## src/rtl/stream_packer.sv

```systemverilog
`default_nettype none
// stream_packer: packs G_RATIO valid/ready input words into one registered output word.
// Optional STREAM_PACKER_LAST_EN adds packet-end flush (s_last_i / m_last_o / m_fill_o).
module stream_packer #(
  parameter int G_DATA_SIZE = 8,
  parameter int G_RATIO     = 4
) (
  input  logic                           clk_i,
  input  logic                           rst_i,
  input  logic                           s_valid_i,
  output logic                           s_ready_o,
  input  logic [G_DATA_SIZE-1:0]         s_data_i,
`ifdef STREAM_PACKER_LAST_EN
  input  logic                           s_last_i,
  output logic                           m_last_o,
  output logic [$clog2(G_RATIO+1)-1:0]   m_fill_o,
`endif
  output logic                           m_valid_o,
  input  logic                           m_ready_i,
  output logic [G_RATIO*G_DATA_SIZE-1:0] m_data_o
);

  localparam int CNT_W = $clog2(G_RATIO);
  localparam int OUT_W = G_RATIO * G_DATA_SIZE;

  typedef enum logic [0:0] {
    ST_FILL = 1'b0,
    ST_FULL = 1'b1
  } state_t;

  state_t           state_q, state_d;
  logic [CNT_W-1:0] cnt_q, cnt_d;
  logic [OUT_W-1:0] acc_q, acc_d;
  logic [OUT_W-1:0] data_q, data_d;
  logic [OUT_W-1:0] word;
  logic             in_xfer;
  logic             done;

`ifdef STREAM_PACKER_LAST_EN
  localparam int FILL_W = $clog2(G_RATIO + 1);
  logic              last_q, last_d;
  logic [FILL_W-1:0] fill_q, fill_d;

  assign m_last_o = last_q;
  assign m_fill_o = fill_q;
`endif

  // Ready depends only on registered state and downstream ready, so a
  // completed word can be drained and replaced in the same cycle.
  assign s_ready_o = (state_q == ST_FILL) || m_ready_i;
  assign m_valid_o = (state_q == ST_FULL);
  assign m_data_o  = data_q;

  always_comb begin
    state_d = state_q;
    cnt_d   = cnt_q;
    acc_d   = acc_q;
    data_d  = data_q;
    in_xfer = s_valid_i && s_ready_o;
    word    = acc_q;
    word[int'(cnt_q)*G_DATA_SIZE +: G_DATA_SIZE] = s_data_i;
    done    = (cnt_q == CNT_W'(G_RATIO - 1));
`ifdef STREAM_PACKER_LAST_EN
    last_d  = last_q;
    fill_d  = fill_q;
    // A short packet must not leak stale slots from an earlier word.
    for (int i = 0; i < G_RATIO; i++) begin
      if (s_last_i && (i > int'(cnt_q))) begin
        word[i*G_DATA_SIZE +: G_DATA_SIZE] = '0;
      end
    end
    done = done || s_last_i;
`endif

    if ((state_q == ST_FULL) && m_ready_i) begin
      state_d = ST_FILL;
    end

    if (in_xfer) begin
      if (done) begin
        data_d  = word;
        state_d = ST_FULL;
        cnt_d   = '0;
`ifdef STREAM_PACKER_LAST_EN
        last_d  = s_last_i;
        fill_d  = FILL_W'(cnt_q) + FILL_W'(1);
`endif
      end else begin
        acc_d = word;
        cnt_d = cnt_q + CNT_W'(1);
      end
    end
  end

  always_ff @(posedge clk_i) begin
    if (rst_i) begin
      state_q <= ST_FILL;
      cnt_q   <= '0;
      acc_q   <= '0;
      data_q  <= '0;
`ifdef STREAM_PACKER_LAST_EN
      last_q  <= 1'b0;
      fill_q  <= '0;
`endif
    end else begin
      state_q <= state_d;
      cnt_q   <= cnt_d;
      acc_q   <= acc_d;
      data_q  <= data_d;
`ifdef STREAM_PACKER_LAST_EN
      last_q  <= last_d;
      fill_q  <= fill_d;
`endif
    end
  end

endmodule
`default_nettype wire

```

## config.mk

```make
export PLATFORM = asap7
export DESIGN_NAME = stream_packer
export DESIGN_NICKNAME = d
export VERILOG_FILES = /design/src/rtl/stream_packer.sv
export SDC_FILE = /design/constraint.sdc
export NUM_CORES = 1
export LEC_CHECK = 0
export ABC_AREA = 1
export BUFFER_PORTS_ARGS = -buffer_cell BUFx4_ASAP7_75t_R
export CAP_MARGIN = 20
export CORE_MARGIN = 3
export CORE_UTILIZATION = 46
export CORNER = BC
export CTS_CLUSTER_SIZE = 8
export DETAILED_ROUTE_END_ITERATION = 16
export GPL_TIMING_DRIVEN = 1
export PLACE_DENSITY = 0.67
export SLEW_MARGIN = 10
export SYNTH_ARGS = -nofsm -noshare
export SYNTH_HDL_FRONTEND = slang
export SYNTH_SLANG_ARGS = --single-unit
export TNS_END_PERCENT = 30
```

## constraint.sdc

```tcl
# times in ps, capacitances in fF
create_clock -name clk_i -period 190 [get_ports clk_i]
set_clock_uncertainty 5 [all_clocks]
set_input_delay 9.5 -clock clk_i [delete_from_list [all_inputs] [get_ports clk_i]]
set_output_delay 9.5 -clock clk_i [all_outputs]
set_load 2 [all_outputs]
```

=== Word-level counts from Yosys, hierarchy flattened ===
Index checks and enable logic that the tools add are counted.

* Register bits: 67
* Output and inout bits: 34
* Bits of input ports: 12
* Word-level logic and storage cells: 21

* Add/subtract/negate cells: 2
* Shift-type cells: 2
* Mux-type cells: 5
* Reduce and logical (&&, ||, !) cells: 5
* Bitwise gates (word level): 2
* Eq/ne operators: 1

{| class="wikitable"
|+ Operators by type and width
! kind !! number
|-
| negator 5 -> 33 bit || 1
|-
| variable shift 8 x 33 -> 32 bit, first input constant || 1
|-
| variable part select 8 x 33 -> 32 bit || 1
|-
| bitwise mux 32 bit || 1
|-
| AND reduction 2 bit || 2
|-
| two-way mux 1 bit || 3
|-
| adder 2 x 1 -> 2 bit, second input constant || 1
|-
| == test 2 bit, second input constant || 1
|-
| logical AND 1 bit || 2
|-
| two-way mux 2 bit || 1
|-
| NOT 1 bit || 2
|-
| logical OR 1 bit || 1
|}

=== Longest topological paths before layout ===
Gate-level depths: netlist (run 1).

* Depth in word-level cells: 4
* Depth in mapped cells: 6
* Mapped depth without buffers: 6

=== Least setup slack after synthesis (run 1) ===
Ideal clock, no wire load.

* Path kind: register to register
* Start: register cnt_q[1]
* End: register data_q[25] (netlist: m_data_o[25])
* Data required time: 170.0 ps
* Setup slack: 18.0 ps
* Arrival time: 152.0 ps
* Period minus slack after synthesis: 172.0 ps
* Path buffers: 1
* Stages on the path, launching flop included: 7
* Setup time: 15.0 ps
* Path through: DFFHQNx1 NOR2x2 INVx4 NOR2x2 BUFx3 AND2x2 NOR2x1

* Cells in the longest elaborated chain, start to end: 3
* Elaborated cells on any way between the ends: 6
* Classes of those cells: 1 x add/sub; 1 x eq/ne; 2 x shift; 1 x mux; 1 x reduce/logical

{| class="wikitable"
|+ RTL lines
! element !! RTL line !! text
|-
| start: declaration || 32 || <nowiki>logic [CNT_W-1:0] cnt_q, cnt_d;</nowiki>
|-
| start signal: assignment || 107 || <nowiki>cnt_q <= cnt_d;</nowiki>
|-
| negator 5 -> 33 bit || 61 || <nowiki>word[int'(cnt_q)*G_DATA_SIZE +: G_DATA_SIZE] = s_data_i;</nowiki>
|-
| variable part select 8 x 33 -> 32 bit / variable shift 8 x 33 -> 32 bit (equally long branches) || 61 ||
|-
| bitwise mux 32 bit || 61 ||
|-
| end signal: assignment || 109 || <nowiki>data_q <= data_d;</nowiki>
|-
| end: declaration || 34 || <nowiki>logic [OUT_W-1:0] data_q, data_d;</nowiki>
|}

Several ways; a longest one is shown, not always the timed one.
A chain may end at the register's enable or synchronous reset.

=== Worst setup path in the final report (run 1) ===
* Start: register state_q (netlist: m_valid_o)
* End: register data_q[9] (netlist: m_data_o[9])

* Cells in the longest elaborated chain, start to end: 4

{| class="wikitable"
|+ RTL lines
! element !! RTL line !! text
|-
| start: declaration || 31 || <nowiki>state_t state_q, state_d;</nowiki>
|-
| start signal: assignment || 106 || <nowiki>state_q <= state_d;</nowiki>
|-
| NOT 1 bit || 50 || <nowiki>assign s_ready_o = (state_q == ST_FILL) || m_ready_i;</nowiki>
|-
| logical OR 1 bit || 50 ||
|-
| logical AND 1 bit || 59 || <nowiki>in_xfer = s_valid_i && s_ready_o;</nowiki>
|-
| AND reduction 2 bit (no line) || -- ||
|}

No other way between the ends.

==> impl_metrics.env, run 1 <==
export IMPL_synth_top_area_share_pct=36.30
export IMPL_core_area_sq_um=102.0
export IMPL_p_sw_mw=0.2924
export IMPL_ant_nets=0
export IMPL_syn_avg_cell_area_sq_um=0.1239
export IMPL_pwr_share_clk_pct=26.6
export IMPL_antenna_cells=0
export IMPL_dr_pass1_iters=2
export IMPL_portBuffers=45
export IMPL_syn_nets=401
export IMPL_fin_crit_sh_pct=96.72
export IMPL_drtIter0Drc=47
export IMPL_arrival_ps=211
export IMPL_start_util_pct=47.28
export IMPL_finalWeightedCongestion=0.5227
export IMPL_wire_per_inst_um=1.914
export IMPL_rrSetupSlack_ps=6
export IMPL_fin_ws_ps=6.224
export IMPL_ys_flop_type="DFFHQNx1"
export IMPL_leakage_nw=34.54
export IMPL_postSynthCellCount=389
export IMPL_timing_worst_setup_path_type="flop to flop"
export IMPL_p_comb_share_pct=19.6
export IMPL_grt_pass1_wl_um=1604
export IMPL_grt_usage_pct=4.754
export IMPL_setup_violations=0
export IMPL_clk_latency_ps=44
export IMPL_drt_total_wl_um=997
export IMPL_yosysWarnings=1
export IMPL_cp_slowest_stage_delay_ps=47
export IMPL_min_period_ps=183.8
export IMPL_rsz0062_at_grt="false"
export IMPL_num_rows=37
export IMPL_root_buffer="BUFx2"
export IMPL_cts_tree="done"
export IMPL_powerDensity_mw_per_mm2=16530
export IMPL_nets=457
export IMPL_die_w_um=16.24
export IMPL_synth_most_common_cell="OAI21x1"
export IMPL_fp_dieArea_sq_um=263.6
export IMPL_ys_seq_area_share_pct=36.30
export IMPL_p_int_mw=0.6413
export IMPL_fmax_mhz=5441
export IMPL_critical_path_top_delay_family="buffers and inverters"
export IMPL_hold_viol=0
export IMPL_ys_async_sr_fraction_pct=0
export IMPL_fin_setup_tns_ps=0
export IMPL_drcViolationCount=0
export IMPL_ios=46
export IMPL_switching_share_pct=31.32
export IMPL_hold_class="input port to flop"
export IMPL_synthTopCellsByArea="DFFHQNx1 (36%), OAI21x1 (26%), AOI21x1 (15%), NOR2x1 (6.5%), INVx1 (6.2%)"
export IMPL_relSlewSlack_pct=56.05
export IMPL_synth_common_cells="OAI21x1 (107), INVx1 (68), AOI21x1 (64), DFFHQNx1 (60), NOR2x1 (36)"
export IMPL_peakVddDrop_v=0.004895
export IMPL_cts_buffer_depth=2
export IMPL_overflow=0
export IMPL_cts_resized=0
export IMPL_area_growth_pct=17.21
export IMPL_hold_buffers=10
export IMPL_status="finished, final reports clean"
export IMPL_netlist_area_sq_um=48.20
export IMPL_slew_viol_final=0
export IMPL_max_cap_viol_count=0
export IMPL_cts_buffers=9
export IMPL_seqPwrFrac_pct=53.9
export IMPL_clock_sinks=60
export IMPL_via_per_inst=6.418
export IMPL_crit_slowest_cell="DFFHQNx1"
export IMPL_path_cells="OAI21x1 > BUFx6f > BUFx6f > OAI21x1 > AOI21x1"
export IMPL_crit_fanout=29
export IMPL_yosys_area_top_type="DFFHQNx1"
export IMPL_critPathCaptureType="flop"
export IMPL_worst_slew_pin_slew_ps=140.6
export IMPL_cts_setup_buffers=0
export IMPL_dp_hpwl_um=733
export IMPL_start_kind="flop"
export IMPL_critical_path_buf_inv_count=2
export IMPL_grt_max_degree=51
export IMPL_drive_gt1_share_pct=22.37
export IMPL_required_ps=217
export IMPL_die_h_um=16.24
export IMPL_clk_pin_slew_worst_paths_ps=21
export IMPL_num_vias=3344
export IMPL_htreeDepth=3
export IMPL_grt_pass1_vias=3092
export IMPL_post_place_ws_ps=12.07
export IMPL_synth_seq_cells=60
export IMPL_ys_types=15
-- worst paths after layout --
| kind | startpoint | cells past startpoint | to |
|---|---|---|---|
| hold / removal | s_data_i[0] | 6 | m_data_o[24] |
| setup reg to reg | m_valid_o | 5 | m_data_o[9] |
| hold reg to reg | acc_q[24] | 1 | acc_q[24] |
| setup / recovery | m_valid_o | 5 | m_data_o[9] |
-- power groups by stage --
stage               Clock, mW  Combinational (mW)  Sequential, mW
finish                  0.248               0.183           0.503
CTS                     0.252               0.183           0.503
floorplan                   0               0.145           0.522
global placement            0               0.178           0.522
detailed placement          0               0.179           0.522
global route            0.269               0.192           0.503
-- stage by stage --
step                total power, mW  hold WS (ps)  instance area [sq um]  utilization (%)  instances
finish                       0.9337         6.659                  56.50            55.41        521
global route                 0.9636         5.060                  56.50            55.41        521
CTS                          0.9386         4.019                  56.42            55.34        520
detailed placement           0.7007         35.37                  54.75            53.70        497
global placement             0.6992         35.42                  54.75            53.70        497
floorplan                    0.6669         16.22                  48.20                -        389
-- cells in the final DEF, fill, tap and decap left out, drive strengths merged --
master	n
OAI21	107
BUF	84
DFFHQN	60
INV	71
AOI21	64
NOR2	39
AND2	8
AND3	9
XOR2	1
NAND2	3
OA21	1
-- cell type report --
| class | instances | area [sq um] |
|---|---|---|
| Clock buffer | 13 | 0.9477 |
| Fill cell | 574 | 45.46 |
| Inverter | 71 | 3.178 |
| Multi-Input combinational cell | 232 | 25.54 |
| Sequential cell | 60 | 17.50 |
| Tap cell | 74 | 2.158 |
| Timing Repair Buffer | 71 | 7.173 |
-- sequential cells by signal, indices dropped and copies added, names as in the netlist --
name / cells
m_data_o: 32
acc_q: 25
cnt_q: 2
m_valid_o: 1
-- worst reg2reg max path: cells and delay by family, from the launching register on --
kind,cells,stage delay (ps)
compound gates,3,59
buf+inv,2,61
flops,1,47
-- cell families after synthesis --
group,count (synthesis),share of synthesized area (%)
simple gates,59,11.07
flops,60,36.30
buf+inv,97,10.71
compound gates,172,41.59
xor+xnor,1,0.3327
-- routing by layer --
metal,vias to the layer above,wire (um),global-route usage [%]
M5,0,37,1.762
M1,1363,-,-
M3,137,460,8.602
M2,1813,401,10.63
M6,0,0,0
M7,-,0,0
M4,31,97,2.239
Note: power is estimated with default switching activity, not from simulation.
==> run 2: changes to the inputs <==
--- a/config.mk
+++ b/config.mk
@@ -11,10 +11,12 @@
 export CORE_MARGIN = 3
 export CORE_UTILIZATION = 46
 export CORNER = BC
+export CTS_BUF_LIST = BUFx16f_ASAP7_75t_R
 export CTS_CLUSTER_SIZE = 8
 export DETAILED_ROUTE_END_ITERATION = 16
 export GPL_TIMING_DRIVEN = 1
 export PLACE_DENSITY = 0.67
+export SETUP_SLACK_MARGIN = 40.0
 export SLEW_MARGIN = 10
 export SYNTH_ARGS = -nofsm -noshare
 export SYNTH_HDL_FRONTEND = slang
==> impl_metrics.env, run 2 (synthesized netlist as in run 1, its figures left out) <==
export IMPL_final_util_pct=59.14
export IMPL_drcViolationCount=0
export IMPL_htreeDepth=3
export IMPL_area_growth_pct=25.11
export IMPL_timing_worst_setup_path_type="flop to flop"
export IMPL_core_area_sq_um=102.0
export IMPL_clk_pin_slew_worst_paths_ps=7
export IMPL_cts_buffer_depth=2
export IMPL_fp_dieArea_sq_um=263.6
export IMPL_worst_slew_pin_slew_ps=93.13
export IMPL_max_cap_viol_count=0
export IMPL_dpl_cell_count=500
export IMPL_portBuffers=45
export IMPL_overflow=0
export IMPL_drive_gt1_share_pct=24.07
export IMPL_ios=46
export IMPL_fmax_mhz=6197
export IMPL_via_per_inst=6.461
export IMPL_leakage_nw=39.23
export IMPL_critPathCaptureType="flop"
export IMPL_largest_reg_flops=32
export IMPL_peakVddDrop_v=0.006847
export IMPL_grt_usage_pct=5.034
export IMPL_clk_latency_ps=37
export IMPL_hold_ws_ps=5.168
export IMPL_rsz0062_at_grt="true"
export IMPL_hold_viol=0
export IMPL_num_rows=37
export IMPL_clock_sinks=60
export IMPL_antenna_cells=0
export IMPL_grt_max_degree=25
export IMPL_grt_pass1_vias=3262
export IMPL_setup_violations=0
export IMPL_post_place_ws_ps=11.12
export IMPL_status="finished, final reports clean"
export IMPL_start_util_pct=47.28
export IMPL_arrival_ps=180
export IMPL_drtIter0Drc=52
export IMPL_die_w_um=16.24
export IMPL_start_kind="flop"
export IMPL_ant_nets=0
export IMPL_root_buffer="BUFx16f"
export IMPL_drt_total_wl_um=1059
export IMPL_dr_pass1_iters=4
export IMPL_relSlewSlack_pct=70.90
export IMPL_layoutNonFillerInstCount=531
export IMPL_fin_crit_sh_pct=84.92
export IMPL_powerDensity_mw_per_mm2=22480
export IMPL_cts_tree="done"
export IMPL_hold_class="input port to flop"
export IMPL_final_cell_mix="OAI21x1 (107), INVx1 (72), AOI21x1 (64), DFFHQNx1 (58), BUFx4 (46)"
export IMPL_final_common_cell="OAI21x1"
export IMPL_grt_pass1_wl_um=1712
export IMPL_required_ps=208
export IMPL_nFillCells=577
export IMPL_cts_buffers=9
export IMPL_min_period_ps=161.4
export IMPL_fin_ws_ps=28.64
export IMPL_finalWeightedCongestion=0.5223
export IMPL_crit_fanout=11
export IMPL_wire_per_inst_um=1.994
export IMPL_dp_hpwl_um=760.6
export IMPL_slew_viol_final=0
export IMPL_num_vias=3431
export IMPL_nets=467
export IMPL_fin_setup_tns_ps=0
export IMPL_die_h_um=16.24
run 2: layout make-up:
type	count	area (sq um)	area share, %
inverters	71	3.178	5.271
well taps	74	2.158	3.578
multi-input cells	232	25.72	42.65
clock inverters	4	0.1750	0.2901
repair buffers	81	8.661	14.36
clock buffers	9	2.887	4.787
flip-flops and latches	60	17.53	29.06
run 2: report_power, final:
| group | internal (mW) | total (mW) | leakage, nW | switching, mW |
|---|---|---|---|---|
| sequential | 0.503 | 0.513 | 9.95 | 0.00998 |
| clock | 0.433 | 0.644 | 3.00 | 0.212 |
| combinational | 0.0688 | 0.198 | 26.3 | 0.129 |
run 2: worst max-delay path, cell delays in order, from the launching register on:
cell	delay, ps
DFFHQNx2	49
NOR2x2	18
INVx4	8
NOR2x2	16
BUFx6f	22
OAI21x1	13
AOI21x1	10
run 2: per-layer routing:
metal	routed length (um)	global-route usage [%]	vias up
M4	106	2.357	32
M7	0	0	-
M6	0	0	0
M2	429	11.21	1863
M3	489	9.297	153
M1	-	-	1383
M5	34	1.672	0
run 2: worst paths after layout:
check	endpoint	depth (start not counted)	slack [ps]	startpoint
worst min-delay path	m_data_o[24]	5	5	s_data_i[0]
worst max register to register	m_data_o[7]	6	29	cnt_q[0]
worst max-delay path	m_data_o[7]	6	29	cnt_q[0]
worst min register to register	acc_q[24]	1	36	acc_q[24]
run 2: per-stage QoR:
stage	area, sq um	total power [mW]
final	60.30	1.355
after global routing	60.30	1.386
after CTS	59.76	1.353
after detailed placement	54.89	0.7009
after global placement	54.89	0.6997
after floorplan	48.35	0.6673
run 2: repair_timing:
action	in CTS	in global routing
endpoints found under the setup margin	54	59
pin swaps	2	3
gates resized for setup	20	3
hold buffers	2	0
cloned	4	1
setup buffers	7	4
hold endpoints to repair	18	0
==> run 3: changes to the inputs <==
--- a/config.mk
+++ b/config.mk
@@ -15,7 +15,7 @@
 export CTS_CLUSTER_SIZE = 8
 export DETAILED_ROUTE_END_ITERATION = 16
 export GPL_TIMING_DRIVEN = 1
-export PLACE_DENSITY = 0.67
+export PLACE_DENSITY = 0.7
 export SETUP_SLACK_MARGIN = 40.0
 export SLEW_MARGIN = 10
 export SYNTH_ARGS = -nofsm -noshare
==> constraint.sdc (replaced) <==
# times in ps, capacitances in fF
create_clock -name clk_i -period 143 [get_ports clk_i]
set_clock_uncertainty 5 [all_clocks]
set_input_delay 7.15 -clock clk_i [delete_from_list [all_inputs] [get_ports clk_i]]
set_output_delay 7.15 -clock clk_i [all_outputs]
set_load 2 [all_outputs]
==> impl_metrics.env, run 3 (synthesized netlist as in run 1, its figures left out) <==
export IMPL_ant_nets=0
export IMPL_final_cell_mix="OAI21x1 (107), AOI21x1 (64), DFFHQNx1 (58), BUFx6f (48), INVx2 (41)"
export IMPL_slew_viol_final=0
export IMPL_core_area_sq_um=102.0
export IMPL_drive_gt1_share_pct=33.12
export IMPL_clock_sinks=60
export IMPL_timing_worst_setup_path_type="flop to flop"
export IMPL_fin_crit_sh_pct=112.3
export IMPL_dr_pass1_iters=2
export IMPL_clk_pin_slew_worst_paths_ps=8
export IMPL_final_common_cell="OAI21x1"
export IMPL_drt_total_wl_um=1006
export IMPL_violations="hold timing, setup timing"
export IMPL_final_util_pct=61.48
export IMPL_final_area_sq_um=62.68
export IMPL_dpl_cell_area_sq_um=56.79
export IMPL_ios=46
export IMPL_die_h_um=16.24
export IMPL_grt_usage_pct=4.803
export IMPL_cts_buffers=9
export IMPL_htreeDepth=3
export IMPL_fmax_mhz=6226
export IMPL_via_per_inst=6.465
export IMPL_nets=467
export IMPL_nFillCells=540
export IMPL_cts_buffer_depth=2
export IMPL_wire_per_inst_um=1.887
export IMPL_drtIter0Drc=20
export IMPL_grt_max_degree=29
export IMPL_drcViolationCount=0
export IMPL_largest_reg_flops=32
export IMPL_peakVddDrop_v=0.01137
export IMPL_root_buffer="BUFx16f"
export IMPL_max_cap_viol_count=0
export IMPL_seq_area_sq_um=17.53
export IMPL_crit_fanout=7
export IMPL_power_mw=1.838
export IMPL_rsz0062_at_grt="true"
export IMPL_hold_ws_ps=-0.3621
export IMPL_fin_ws_ps=-17.62
export IMPL_critPathCaptureType="flop"
export IMPL_top_layer="M5"
export IMPL_startpoint="cnt_q[0]"
export IMPL_m2Wirelength_um=412
export IMPL_grt_pass1_wl_um=1648
export IMPL_worst_slew_pin_slew_ps=81.41
export IMPL_dr_wl_m3_um=470
export IMPL_cts_tree="done"
export IMPL_dp_hpwl_um=777.1
export IMPL_leakage_nw=43.91
export IMPL_hp_start="rst_i"
export IMPL_setup_violations=57
export IMPL_portBuffers=45
export IMPL_grt_pass1_vias=3189
export IMPL_hold_viol=1
export IMPL_finalWeightedCongestion=0.5402
export IMPL_r2r_start="cnt_q[0]"
export IMPL_num_vias=3446
export IMPL_required_ps=161
export IMPL_m4WireLength_um=100
export IMPL_hold_class="input port to flop"
export IMPL_area_growth_pct=30.04
export IMPL_overflow=0
export IMPL_powerDensity_mw_per_mm2=29330
export IMPL_antenna_cells=0
export IMPL_num_rows=37
export IMPL_fp_dieArea_sq_um=263.6
export IMPL_die_w_um=16.24
export IMPL_arrival_ps=179
export IMPL_min_period_ps=160.6
export IMPL_start_kind="flop"
export IMPL_post_place_ws_ps=-22.80
export IMPL_start_util_pct=47.28
export IMPL_status="finished, violations left"
export IMPL_clk_latency_ps=37
export IMPL_fin_setup_tns_ps=-721.6
export IMPL_multi_input_comb_area_sq_um=25.86
export IMPL_relSlewSlack_pct=74.56
==> run 3: changes by cell type in the layout (fill, tap and decap cells not counted), sizes merged <==
cell  delta
INV      +2
==> run 3: path summary, 6_finish.rpt <==
path                        to  slack [ps]  depth (start not counted)
hold reg to reg      acc_q[24]          36                          1
hold / removal    m_data_o[13]        -0.4                          3
setup / recovery   m_data_o[9]         -18                          6
setup reg to reg   m_data_o[9]         -18                          6
==> run 3: what timing repair did <==
item,4_1_cts,5_1_grt
pin swaps,8,1
setup endpoints to repair,93,93
gates resized for setup,114,2
endpoints found under the hold margin,1,0
hold buffers,1,0
setup buffers,0,0
==> run 3: worst max-delay path: stages, from the launching register on <==
cell	delay (ps)
DFFHQNx2	50
NOR2x2	19
INVx4	8
NOR2x2	13
BUFx3	25
OAI21x1	13
AOI21x1	10
==> run 3: per-layer routing <==
layer / vias to the layer above / global-route usage, %
M7: - / 0
M6: 0 / 0
M5: 0 / 1.160
M4: 30 / 2.580
M3: 138 / 9.050
M2: 1893 / 10.58
M1: 1385 / -
==> run 3: cell type report <==
cell class / instances / area share (%)
inverters: 71 / 5.862
clock inverters: 6 / 0.5350
multi-input cells: 232 / 41.27
repair buffers: 81 / 16.33
flip-flops and latches: 60 / 27.96
clock buffers: 9 / 4.606
well taps: 74 / 3.443
==> run 3: power by group <==
group,internal (mW),total (mW),leakage (nW),switching (mW)
combinational,0.104,0.276,30.8,0.172
sequential,0.668,0.683,9.95,0.0147
clock,0.581,0.880,3.11,0.299
total,1.35,1.84,43.9,0.486
==> run 3: per-stage QoR <==
step           cells  hold WS [ps]
2_1_floorplan    389         13.87
3_3_place_gp     517         33.16
3_5_place_dp     517         33.37
4_1_cts          533        0.2692
5_1_grt          533         1.227
6_report         533       -0.3621
